### config.mk
export PLATFORM = asap7
export DESIGN_NAME = intersection_ctrl
export DESIGN_NICKNAME = d
export VERILOG_FILES = /design/src/rtl/intersection_ctrl.sv
export SDC_FILE = /design/constraint.sdc
export NUM_CORES = 1
export LEC_CHECK = 0
export ABC_AREA = 1
export BUFFER_PORTS_ARGS = -buffer_cell BUFx2_ASAP7_75t_R
export CAP_MARGIN = 25
export CORE_ASPECT_RATIO = 2
export CORE_UTILIZATION = 30
export CORNER = BC
export DETAILED_ROUTE_END_ITERATION = 8
export GPL_TIMING_DRIVEN = 0
export PLACE_DENSITY = 0.6
export SLEW_MARGIN = 5
export SYNTH_ARGS = -nofsm -noshare
export SYNTH_HDL_FRONTEND = slang
export SYNTH_SLANG_ARGS = --single-unit
export TNS_END_PERCENT = 50
### constraint.sdc
# times in ps, capacitances in fF
create_clock -name clk -period 225 [get_ports clk]
set_clock_uncertainty 10 [all_clocks]
set_input_delay 22.5 -clock clk [delete_from_list [all_inputs] [get_ports clk]]
set_output_delay 22.5 -clock clk [all_outputs]
set_load 1 [all_outputs]
### src/rtl/intersection_ctrl.sv
// -----------------------------------------------------------------------------
// intersection_ctrl
//
// Two-road intersection scheduler. The main road rests in green; a latched
// side-road vehicle request (and, when built with the pedestrian option, a
// latched pedestrian request) starts a fixed cycle:
//   main yellow -> all red -> side green -> side yellow -> all red
//   -> [walk] -> main green
// With only a pedestrian request pending, the cycle goes from the first
// all-red straight to walk and then back to main green.
//
// Build option:
//   INTERSECTION_CTRL_PED_WALK_EN  defined   : walk phase, ped_pending latch
//                                              and walk lamp are present.
//                                  undefined : ped_req is ignored, walk is 0,
//                                              and the all-red states always
//                                              go to side green / main green.
//
// Ports:
//   clk          in   system clock
//   reset        in   synchronous, active-high reset
//   side_req     in   side-road vehicle sensor (level)
//   ped_req      in   pedestrian button (pulse or level)
//   main_green   out  main-road head, green lamp
//   main_yellow  out  main-road head, yellow lamp
//   main_red     out  main-road head, red lamp
//   side_green   out  side-road head, green lamp
//   side_yellow  out  side-road head, yellow lamp
//   side_red     out  side-road head, red lamp
//   walk         out  pedestrian walk lamp
//   phase        out  current state code (also serves as the FSM debug view)
//                     0 MAIN_GREEN, 1 MAIN_YELLOW, 2 ALL_RED_A,
//                     3 SIDE_GREEN, 4 SIDE_YELLOW, 5 ALL_RED_B, 6 WALK
//
// All lamps are registered and are a pure decode of the state register:
// they are loaded from the decode of the next state on the same edge that
// loads the state, so lamps and phase always agree.
// -----------------------------------------------------------------------------
module intersection_ctrl #(
  parameter int CNT_W          = 8,
  parameter int MAIN_GREEN_MIN = 8,
  parameter int SIDE_GREEN     = 6,
  parameter int YELLOW         = 3,
  parameter int ALL_RED        = 2,
  parameter int WALK           = 5
) (
  input  logic       clk,
  input  logic       reset,
  input  logic       side_req,
  input  logic       ped_req,
  output logic       main_green,
  output logic       main_yellow,
  output logic       main_red,
  output logic       side_green,
  output logic       side_yellow,
  output logic       side_red,
  output logic       walk,
  output logic [2:0] phase
);

  typedef enum logic [2:0] {
    ST_MAIN_GREEN  = 3'd0,
    ST_MAIN_YELLOW = 3'd1,
    ST_ALL_RED_A   = 3'd2,
    ST_SIDE_GREEN  = 3'd3,
    ST_SIDE_YELLOW = 3'd4,
    ST_ALL_RED_B   = 3'd5,
    ST_WALK        = 3'd6,
    ST_ILLEGAL     = 3'd7
  } state_t;

  // Last timer value of each timed state: a state with dwell N is left on
  // the edge where tmr == N-1, so it is occupied for exactly N cycles.
  localparam logic [CNT_W-1:0] MG_LAST = CNT_W'(MAIN_GREEN_MIN - 1);
  localparam logic [CNT_W-1:0] SG_LAST = CNT_W'(SIDE_GREEN - 1);
  localparam logic [CNT_W-1:0] Y_LAST  = CNT_W'(YELLOW - 1);
  localparam logic [CNT_W-1:0] AR_LAST = CNT_W'(ALL_RED - 1);

  // Lamp vector order: {main_green, main_yellow, main_red,
  //                     side_green, side_yellow, side_red, walk}
  function automatic logic [6:0] lamps_of(input state_t s);
    logic [6:0] l;
    case (s)
      ST_MAIN_GREEN:  l = 7'b100_001_0;
      ST_MAIN_YELLOW: l = 7'b010_001_0;
      ST_ALL_RED_A:   l = 7'b001_001_0;
      ST_SIDE_GREEN:  l = 7'b001_100_0;
      ST_SIDE_YELLOW: l = 7'b001_010_0;
      ST_ALL_RED_B:   l = 7'b001_001_0;
`ifdef INTERSECTION_CTRL_PED_WALK_EN
      ST_WALK:        l = 7'b001_001_1;
`endif
      // Anything unexpected shows all red, which is the safe display.
      default:        l = 7'b001_001_0;
    endcase
    return l;
  endfunction

  state_t           state;
  state_t           state_nxt;
  logic [CNT_W-1:0] tmr;
  logic [CNT_W-1:0] tmr_nxt;
  logic             side_pending;
  logic             side_pending_nxt;
  logic             ped_pend;       // ped_pending, or constant 0 when absent

`ifdef INTERSECTION_CTRL_PED_WALK_EN
  logic             ped_pending;
  logic             ped_pending_nxt;
  assign ped_pend = ped_pending;
`else
  assign ped_pend = 1'b0;
  // Pedestrian input and walk dwell have no function in this build.
  logic unused_ped;
  assign unused_ped = ped_req & (WALK != 0);
`endif

  assign phase = state;

  // ---------------------------------------------------------------------------
  // Next-state logic
  // ---------------------------------------------------------------------------
  always_comb begin
    state_nxt = state;
    case (state)
      ST_MAIN_GREEN: begin
        // Uses the registered pendings: a request latched on edge k can
        // cause the exit no earlier than edge k+1.
        if (tmr == MG_LAST && (side_pending || ped_pend))
          state_nxt = ST_MAIN_YELLOW;
      end
      ST_MAIN_YELLOW: begin
        if (tmr == Y_LAST) state_nxt = ST_ALL_RED_A;
      end
      ST_ALL_RED_A: begin
        if (tmr == AR_LAST) begin
`ifdef INTERSECTION_CTRL_PED_WALK_EN
          // Only a pedestrian request can have brought us here without a
          // side request, so skip side service and go straight to walk.
          state_nxt = side_pending ? ST_SIDE_GREEN : ST_WALK;
`else
          state_nxt = ST_SIDE_GREEN;
`endif
        end
      end
      ST_SIDE_GREEN: begin
        if (tmr == SG_LAST) state_nxt = ST_SIDE_YELLOW;
      end
      ST_SIDE_YELLOW: begin
        if (tmr == Y_LAST) state_nxt = ST_ALL_RED_B;
      end
      ST_ALL_RED_B: begin
        if (tmr == AR_LAST) begin
`ifdef INTERSECTION_CTRL_PED_WALK_EN
          state_nxt = ped_pend ? ST_WALK : ST_MAIN_GREEN;
`else
          state_nxt = ST_MAIN_GREEN;
`endif
        end
      end
`ifdef INTERSECTION_CTRL_PED_WALK_EN
      ST_WALK: begin
        if (tmr == CNT_W'(WALK - 1)) state_nxt = ST_MAIN_GREEN;
      end
`endif
      // Code 7, and code 6 when walk is not built, recover to main green.
      default: state_nxt = ST_MAIN_GREEN;
    endcase
  end

  // ---------------------------------------------------------------------------
  // Dwell timer and request latches
  // ---------------------------------------------------------------------------
  always_comb begin
    tmr_nxt = tmr + CNT_W'(1);
    if (state_nxt != state)
      tmr_nxt = '0;
    else if (state == ST_MAIN_GREEN && tmr == MG_LAST)
      // Main green may rest forever; the timer parks at its last value so
      // that a late request exits one edge after it is latched.
      tmr_nxt = tmr;
  end

  always_comb begin
    side_pending_nxt = side_pending;
    // Clearing on entry to side green wins over a request on that edge.
    if (state_nxt == ST_SIDE_GREEN && state != ST_SIDE_GREEN)
      side_pending_nxt = 1'b0;
    else if (side_req && state != ST_SIDE_GREEN)
      side_pending_nxt = 1'b1;
  end

`ifdef INTERSECTION_CTRL_PED_WALK_EN
  always_comb begin
    ped_pending_nxt = ped_pending;
    if (state_nxt == ST_WALK && state != ST_WALK)
      ped_pending_nxt = 1'b0;
    else if (ped_req && state != ST_WALK)
      ped_pending_nxt = 1'b1;
  end
`endif

  // ---------------------------------------------------------------------------
  // State, timer, pendings and registered lamps
  // ---------------------------------------------------------------------------
  always_ff @(posedge clk) begin
    if (reset) begin
      // Reset jumps straight to main green, no yellow is inserted.
      state        <= ST_MAIN_GREEN;
      tmr          <= '0;
      side_pending <= 1'b0;
`ifdef INTERSECTION_CTRL_PED_WALK_EN
      ped_pending  <= 1'b0;
`endif
      {main_green, main_yellow, main_red,
       side_green, side_yellow, side_red, walk} <= lamps_of(ST_MAIN_GREEN);
    end else begin
      state        <= state_nxt;
      tmr          <= tmr_nxt;
      side_pending <= side_pending_nxt;
`ifdef INTERSECTION_CTRL_PED_WALK_EN
      ped_pending  <= ped_pending_nxt;
`endif
      {main_green, main_yellow, main_red,
       side_green, side_yellow, side_red, walk} <= lamps_of(state_nxt);
    end
  end

endmodule
* Yosys cells after proc, flatten, opt, wreduce, memory -nomap -nowiden
Cells that the tools add are included.
Widths: inputs -> output; s select.
** Operators by class
- Add/sub/neg operators :: 1
- Multiply operators :: 0
- Div/mod/pow operators :: 0
- Magnitude comparators :: 0
- Eq/ne operators :: 14
- Shifts and indexed selects :: 0
- Mux-type cells :: 8
- Bitwise operators :: 0
- Reductions and logical operators :: 8
** Operators by type and width (count)
- $pmux 7 s4 :: 1
- $mux 3 :: 6
- $pmux 3 s6 :: 1
- $eq 8x3->1 const B :: 2
- $eq 3x2->1 const B :: 3
- $eq 3x3->1 const B :: 3
- $add 8x1->8 const B :: 1
- $eq 8x1->1 const B :: 1
- $eq 8x2->1 const B :: 1
- $eq 3x1->1 const B :: 2
- $logic_not 3->1 :: 2
- $logic_and 1x1->1 :: 4
- $reduce_or 2->1 :: 2
- $ne 3x2->1 const B :: 1
- $ne 3x3->1 :: 1
** Word-level totals
- Register bits after elaboration :: 19
- Latch bits :: 0
- Memory bits (writable) :: 0
- Bits in read-only memories :: 0
- Bits of input ports :: 4
- Output and inout bits :: 10
- Logic and storage cells :: 41
- Memories :: 0

* Longest topological paths before layout
Gate-level depths: netlist of the first run.
- Depth after elaboration :: 7
- Depth in mapped cells :: 10
- Gate-level depth less buffers :: 10

* Least setup slack after synthesis of the first run
No wires, ideal clock.
- Kind :: register to register
- Start point :: register tmr[6]
- End point :: register tmr[0]
- Setup time :: 13.9 ps
- Data arrival time :: 194.4 ps
- Data required time :: 201.1 ps
- Slack :: 6.7 ps
- Stages on the path, launching flop included :: 10
- Path buffers :: 0
- Clock period less this slack :: 218.3 ps
- Path through :: DFFHQNx1 > NAND2x1 > INVx1 > NAND2x2 > OAI21x1 > NAND2x1 > NOR2x1 > AOI21x1 > OAI21x1 > NOR2x1
** Between the ends
- Longest elaborated chain between the ends :: 6
- Elaborated cells on any way between the ends :: 15
** RTL lines
- start, declared :: RTL line 101 : logic [CNT_W-1:0] tmr;
- start signal, assigned :: RTL line 219 : tmr <= tmr_nxt;
- $eq 8x3->1 :: RTL line 129, 178
- $logic_and 1x1->1 :: RTL line 129 : if (tmr == MG_LAST && (side_pending || ped_pend))
- $mux 3 :: RTL line 129
- $pmux 3 s6 :: RTL line 125 : case (state)
- $ne 3x3->1 :: RTL line 176 : if (state_nxt != state)
- $reduce_or 2->1 (no source line)
Parallel ways exist; a longest one is shown, timed or not.
A chain may end at the register's enable or synchronous reset.

* Final worst setup path of the first run
- Start point :: register tmr[6]
- End point :: register tmr[1]
The elaborated chain is that of the path after synthesis.

==> impl_metrics.ini, run 1 <==
[sta]
finalCritPeriodShare_pct = 95.7
setup-tns-final_ps = 0
hold_viol_final = 0
rsz0062_at_grt = true
finalCriticalPeriod_ps = 215
worst_pin_slew_ps = 40.2
fmax_mhz = 4640
setup_violations = 0
maxSlewViolCount = 0
relSlewSlack_pct = 87.4
holdWs_ps = 0.0275

[routing]
wl_microns = 269
avgRoutedWirePerCell_microns = 1.05
m2_length_microns = 119
drtIter0Drc = 3
num_vias = 1166
viasPerCell = 4.57
dr.pass1.iters = 2
m3_length_microns = 126
drc = 0
m4_length_microns = 13
ant_nets = 0

[grt]
grt-ovfl-total = 0
grt_max_degree = 11
grt_pass1_wl_microns = 451
grt_pass1_vias = 1085
grtUsageTotal_pct = 3.58

[synthesis]
synthTopCellsByArea = DFFHQNx1 29%, NOR2x1 14%, NAND2x1 12%
post-synth-top-count-cell = NOR2x1
netlist.top_cell.by_area = DFFHQNx1
synth-seq-cells = 18
synth_common_cells = 28 x NOR2x1, 24 x NAND2x1, 21 x INVx1
netlist-cell-type-count = 22
ys.flop_type = DFFHQNx1
yosys_warnings = 1
syn_inst = 149
synth_top_area_share_pct = 29.3
synth_nets = 153
ys_seq_area_share_pct = 29.3
async_flop_share_pct = 0
syn-cell-area_sq_um = 17.9
syn_area_per_cell_sq_um = 0.120

[run_status]
status = finished clean

[job]
drv_cap = 0

[layout]
nNetsFinal = 180
drive_gt1_share_pct = 30.9
n_antenna_cell = 0
area_delta_synth_final_pct = 26.0

[worst_setup_path]
worst_path_dominant_cell_family = simple AND/OR/NAND/NOR gates
crit_type = reg2reg
crit_path_end_kind = flip-flop
cp.arrival_ps = 237
start_kind = flip-flop
worstPathRequired_ps = 247
crit_chain = NAND2x1 -> INVx1 -> NAND2x2 -> OAI21x1 -> NAND2x2 -> NOR2x1 -> AOI21x1 -> OAI21x1 -> BUFx6f -> NOR2x1
critical_path_buf_inv_count = 2
slowest_stage = DFFHQNx1
critPathMaxStageDelay_ps = 45
critPathMaxFanout = 8

[place]
hpwl_microns = 217
place_congestion = 0.485
numPortBuffers = 10

[cts]
clock-sinks = 18
clock_latency_ps = 39
tritoncts = done
clkSlewWorstSetupHoldPaths_ps = 16
cts_inserted_buffers = 3
clock_path_buffers = 2
h-tree-depth = 1
root_buffer = BUFx4

[die]
start_util_pct = 30.7
ios = 14
coreArea_sq_um = 58.3
rows = 40
die_w_microns = 7.46
die_y_microns = 12.9
die_area_sq_um = 96.5

[min_path]
hold_class = in2reg

[pwr]
leakage_nw = 14.8
power_w = 0.000478
ir_drop_uv = 6060
p_per_area_nw_per_um2 = 21200
-- cells in the final DEF, fill, tap and decap left out, types with 3 or more instances in the layout --
cell      netlist  routed
NOR2x1         28      28
NAND2x1        24      23
INVx1          21      21
DFFHQNx1       18      17
BUFx2           2      13
BUFx3           0      10
NAND3x1         8       8
AOI21x1         7       7
AND2x2          5       5
OAI21x1         5       5
NOR3x1          5       5
BUFx6f          3       4
XOR2x2          4       4
INVx2           3       3
NAND2x2         2       3
AND3x1          3       3
AO21x1          3       3
BUFx4           0       3
-- per-layer routing --
layer	vias up	part of all wire [%]	GRT usage (%)
M4	10	4.8	0.963
M1	505	-	-
M2	615	44	7.78
M5	0	3.3	1.70
M3	36	47	7.07
M7	-	0	0
M6	0	0	0
-- power breakdown --
part | internal (W) | switching (W) | total [W]
combinational | 0.0000854 | 0.000142 | 0.000227
sequential | 0.000153 | 0.0000154 | 0.000168
clock | 0.0000427 | 0.0000399 | 0.0000826
total | 0.000281 | 0.000197 | 0.000478
-- kinds of logic after synthesis --
group / after synthesis / synth area share [%]
buffers and inverters: 29 / 9.36
other: 1 / 0.244
AOI/OAI and AO/OA: 19 / 12.4
and+or+nand+nor: 77 / 44.2
DFF: 18 / 29.3
xor gates and xnor gates: 5 / 4.48
-- state kept, by name, summed over array words and instances (netlist names) --
name	count
tmr	8
phase	3
main_green	1
main_red	1
main_yellow	1
side_green	1
side_pending	1
side_red	1
side_yellow	1
-- metrics by stage --
step                      cells  setup slack, ps  util (%)  cell area, sq um
after global routing        255           -0.363      38.7              22.6
after global placement      239            -10.7      36.0              21.0
after detailed placement    239            -10.3      36.0              21.0
final                       255             9.63      38.7              22.6
after CTS                   245            0.626      37.1              21.6
after floorplan             149             6.74         -              17.9
-- worst min-delay path, cell delays in order --
cell and delay (ps):
BUFx2 10, BUFx2 18, NOR2x1 10
-- path summary, 6_finish.rpt --
check	start	slack, ps	endpoint	depth (start not counted)
setup reg to reg	tmr[6]$_SDFFE_PP0N_	10	tmr[1]$_SDFFE_PP0N_	10
hold reg to reg	side_pending$_SDFFE_PP0P_	47	side_pending$_SDFFE_PP0P_	2
hold / removal	reset	0.03	phase[0]$_SDFF_PP0_	3
setup / recovery	tmr[6]$_SDFFE_PP0N_	10	tmr[1]$_SDFFE_PP0N_	10
-- cell type report --
type	instances	area (sq um)
Buffer	5	0.583
Timing Repair Buffer	22	1.82
Clock buffer	4	0.423
Sequential cell	18	5.26
Fill cell	302	35.8
Inverter	24	1.09
Multi-Input combinational cell	101	11.0
Tap cell	80	2.33
Tie cell	1	0.0437
-- repair_timing --
item | in CTS | in global routing
gates resized for setup | 1 | 1
setup buffers | 1 | 10
hold buffers | 1 | 0
pin swaps | 1 | 4
endpoints found under the hold margin | 5 | 0
setup endpoints to repair | 8 | 8
No activity file was read; power rests on OpenSTA's default activity.
==> inputs of run 2 (changes only) <==
- ABC_AREA: 1 -> not set
- BUFFER_PORTS_ARGS: -buffer_cell BUFx2_ASAP7_75t_R -> -buffer_cell BUFx3_ASAP7_75t_R
- PLACE_DENSITY: 0.6 -> 0.61
==> run 2 against run 1 <==
  * Sequential share of layout area rose by 6.6 points
  * Setup slack got worse by 8.5 ps
  * Sequential power fell by 25%
  * Combinational power fell by 88%
  * Cell count fell by 23%
  * Global-route usage rose by 0.42 points
  * Non-clock buffer count fell by 5
  * Area after synthesis fell by 23%
  * Synthesized cell count fell by 29%
  * Via count fell by 16%
  * Clock power fell by 18%
  * Die area fell by 19%
==> impl_metrics.ini, run 2 <==
[routing]
drtIter0Drc = 10
num_vias = 975
m3_length_microns = 143
dr.pass1.iters = 4
m4_length_microns = 16
m2_length_microns = 77
ant_nets = 0
drc = 0
viasPerCell = 4.95
wl_microns = 247
avgRoutedWirePerCell_microns = 1.25

[worst_setup_path]
worstPathRequired_ps = 241
ff2ff_path_depth = 6
start_kind = flip-flop
crit_path_end_kind = flip-flop
cp.arrival_ps = 240
critPathMaxFanout = 7
crit_type = reg2reg

[sta]
holdWs_ps = 4.51
hold_viol_final = 0
finalCriticalPeriod_ps = 224
setup-tns-final_ps = 0
finalCritPeriodShare_pct = 99.5
maxSlewViolCount = 0
relSlewSlack_pct = 86.3
setup_violations = 0
worst_pin_slew_ps = 43.8
fmax_mhz = 4470
rsz0062_at_grt = true

[synthesis]
netlist-cell-type-count = 32
yosys_warnings = 1
syn_area_per_cell_sq_um = 0.130
ys_seq_area_share_pct = 38.1
syn_inst = 106
netlist.top_cell.by_area = DFFHQNx1
post-synth-top-count-cell = DFFHQNx1
synth_common_cells = 18 x DFFHQNx1, 16 x INVx1, 7 x AND3x1
syn-cell-area_sq_um = 13.8
async_flop_share_pct = 0
synth_top_area_share_pct = 38.1
synthTopCellsByArea = DFFHQNx1 38%, INVx1 5.1%, AND3x1 4.4%
synth_nets = 110
ys.flop_type = DFFHQNx1
synth-seq-cells = 18

[layout]
final_cell_mix = 17 x DFFHQNx1, 16 x INVx1, 16 x BUFx3
drive_gt1_share_pct = 40.2
nNetsFinal = 132
ff_latch_area_sq_um = 5.26
fill_cells = 240
final_cell_area_sq_um = 17.6
top_register = tmr
n_antenna_cell = 0
mostFrequentLayoutCell = DFFHQNx1
area_delta_synth_final_pct = 28.0
largest_reg_flops = 8
multi_input_area_sq_um = 7.22

[die]
coreArea_sq_um = 44.9
rows = 35
die_w_microns = 6.79
ios = 14
start_util_pct = 30.7
die_area_sq_um = 78.6
die_y_microns = 11.6

[place]
place_area_sq_um = 16.8
hpwl_microns = 195
numPortBuffers = 11
place_congestion = 0.497

[cts]
clock_latency_ps = 33
root_buffer = BUFx2
clock-sinks = 18
cts_inserted_buffers = 3
h-tree-depth = 1
clock_path_buffers = 2
clkSlewWorstSetupHoldPaths_ps = 24
tritoncts = done

[job]
drv_cap = 0

[pwr]
power_w = 0.000222
leakage_nw = 11.4
ir_drop_uv = 3650
p_per_area_nw_per_um2 = 12600

[min_path]
whs_path_depth = 3
hold_class = in2reg

[grt]
grt_pass1_wl_microns = 395
grt_pass1_vias = 942
grt-ovfl-total = 0
grtUsageTotal_pct = 4.00
grt_max_degree = 11

[run_status]
status = finished clean
[run 2: changes by cell type after synthesis, sizes merged, moves of 7 or more]
cell | previous run | this run
NOR2 | 30 | 5
NAND2 | 26 | 6
NAND3 | 8 | 1
AOI21 | 7 | 0
AND4 | 0 | 9
INV | 24 | 17
[run 2: worst max-delay path, cell delays in order, from the launching register on]
cell	delay (ps)
DFFHQNx1	49
AND5x2	39
AND4x1	26
AO211x2	20
OA211x2	25
XNOR2x1	19
AND4x2	27
[run 2: cell families (layout without fill, tap and decap cells)]
kind of cell           after synthesis  count (layout)  share of synthesized area [%]
AND/OR/NAND/NOR                     42              42                           31.0
buffers and inverters               22              43                           9.11
AO/OA/AOI/OAI                       19              19                           16.6
flip-flops                          18              18                           38.1
XOR/XNOR                             4               4                           4.77
other                                1               1                          0.318
[run 2: final cells by class]
class	instances	area share, %
Clock buffer	4	1.90
Buffer	4	1.99
Inverter	17	4.30
Timing Repair Buffer	18	9.11
Tie cell	1	0.248
Sequential cell	18	29.9
Tap cell	70	11.6
Multi-Input combinational cell	65	41.0
[run 2: per-stage QoR]
step                instances  setup slack (ps)  utilization (%)
detailed placement        187             -9.47             37.3
CTS                       196             0.560             39.2
floorplan                 106            -0.610                -
finish                    197              1.17             39.2
global placement          187             -9.35             37.3
global route              197             -3.62             39.2
[run 2: where the power goes]
part           internal [W]  leakage (nW)  switching (W)  total (W)
clock network     0.0000288         0.217      0.0000389  0.0000677
registers          0.000123          2.91     0.00000279   0.000126
logic             0.0000148          8.29      0.0000133  0.0000282
total              0.000167          11.4      0.0000551   0.000222
[run 2: timing repair]
item | 4_1_cts | 5_1_grt
endpoints found under the setup margin | 3 | 5
gates resized for setup | 1 | 0
endpoints found under the hold margin | 3 | 0
hold buffers | 2 | 0
setup buffers | 3 | 2
pin swaps | 1 | 5
[run 2: path summary, 6_finish.rpt]
path / start / end / slack [ps]
worst min register to register: side_pending$_SDFFE_PP0P_ / side_pending$_SDFFE_PP0P_ / 45
worst max register to register: tmr[4]$_SDFFE_PP0N_ / tmr[1]$_SDFFE_PP0N_ / 1
worst min-delay path: reset / main_green$_SDFF_PP1_ / 5
worst max-delay path: tmr[4]$_SDFFE_PP0N_ / tmr[1]$_SDFFE_PP0N_ / 1
[run 2: layer usage]
layer / GRT usage [%] / share of wire, % / up-vias
M1: - / - / 412
M2: 6.35 / 31 / 512
M3: 9.66 / 58 / 39
M4: 1.24 / 6.5 / 12
M5: 1.66 / 3.6 / 0
M6: 0 / 0 / 0
M7: 0 / 0 / -
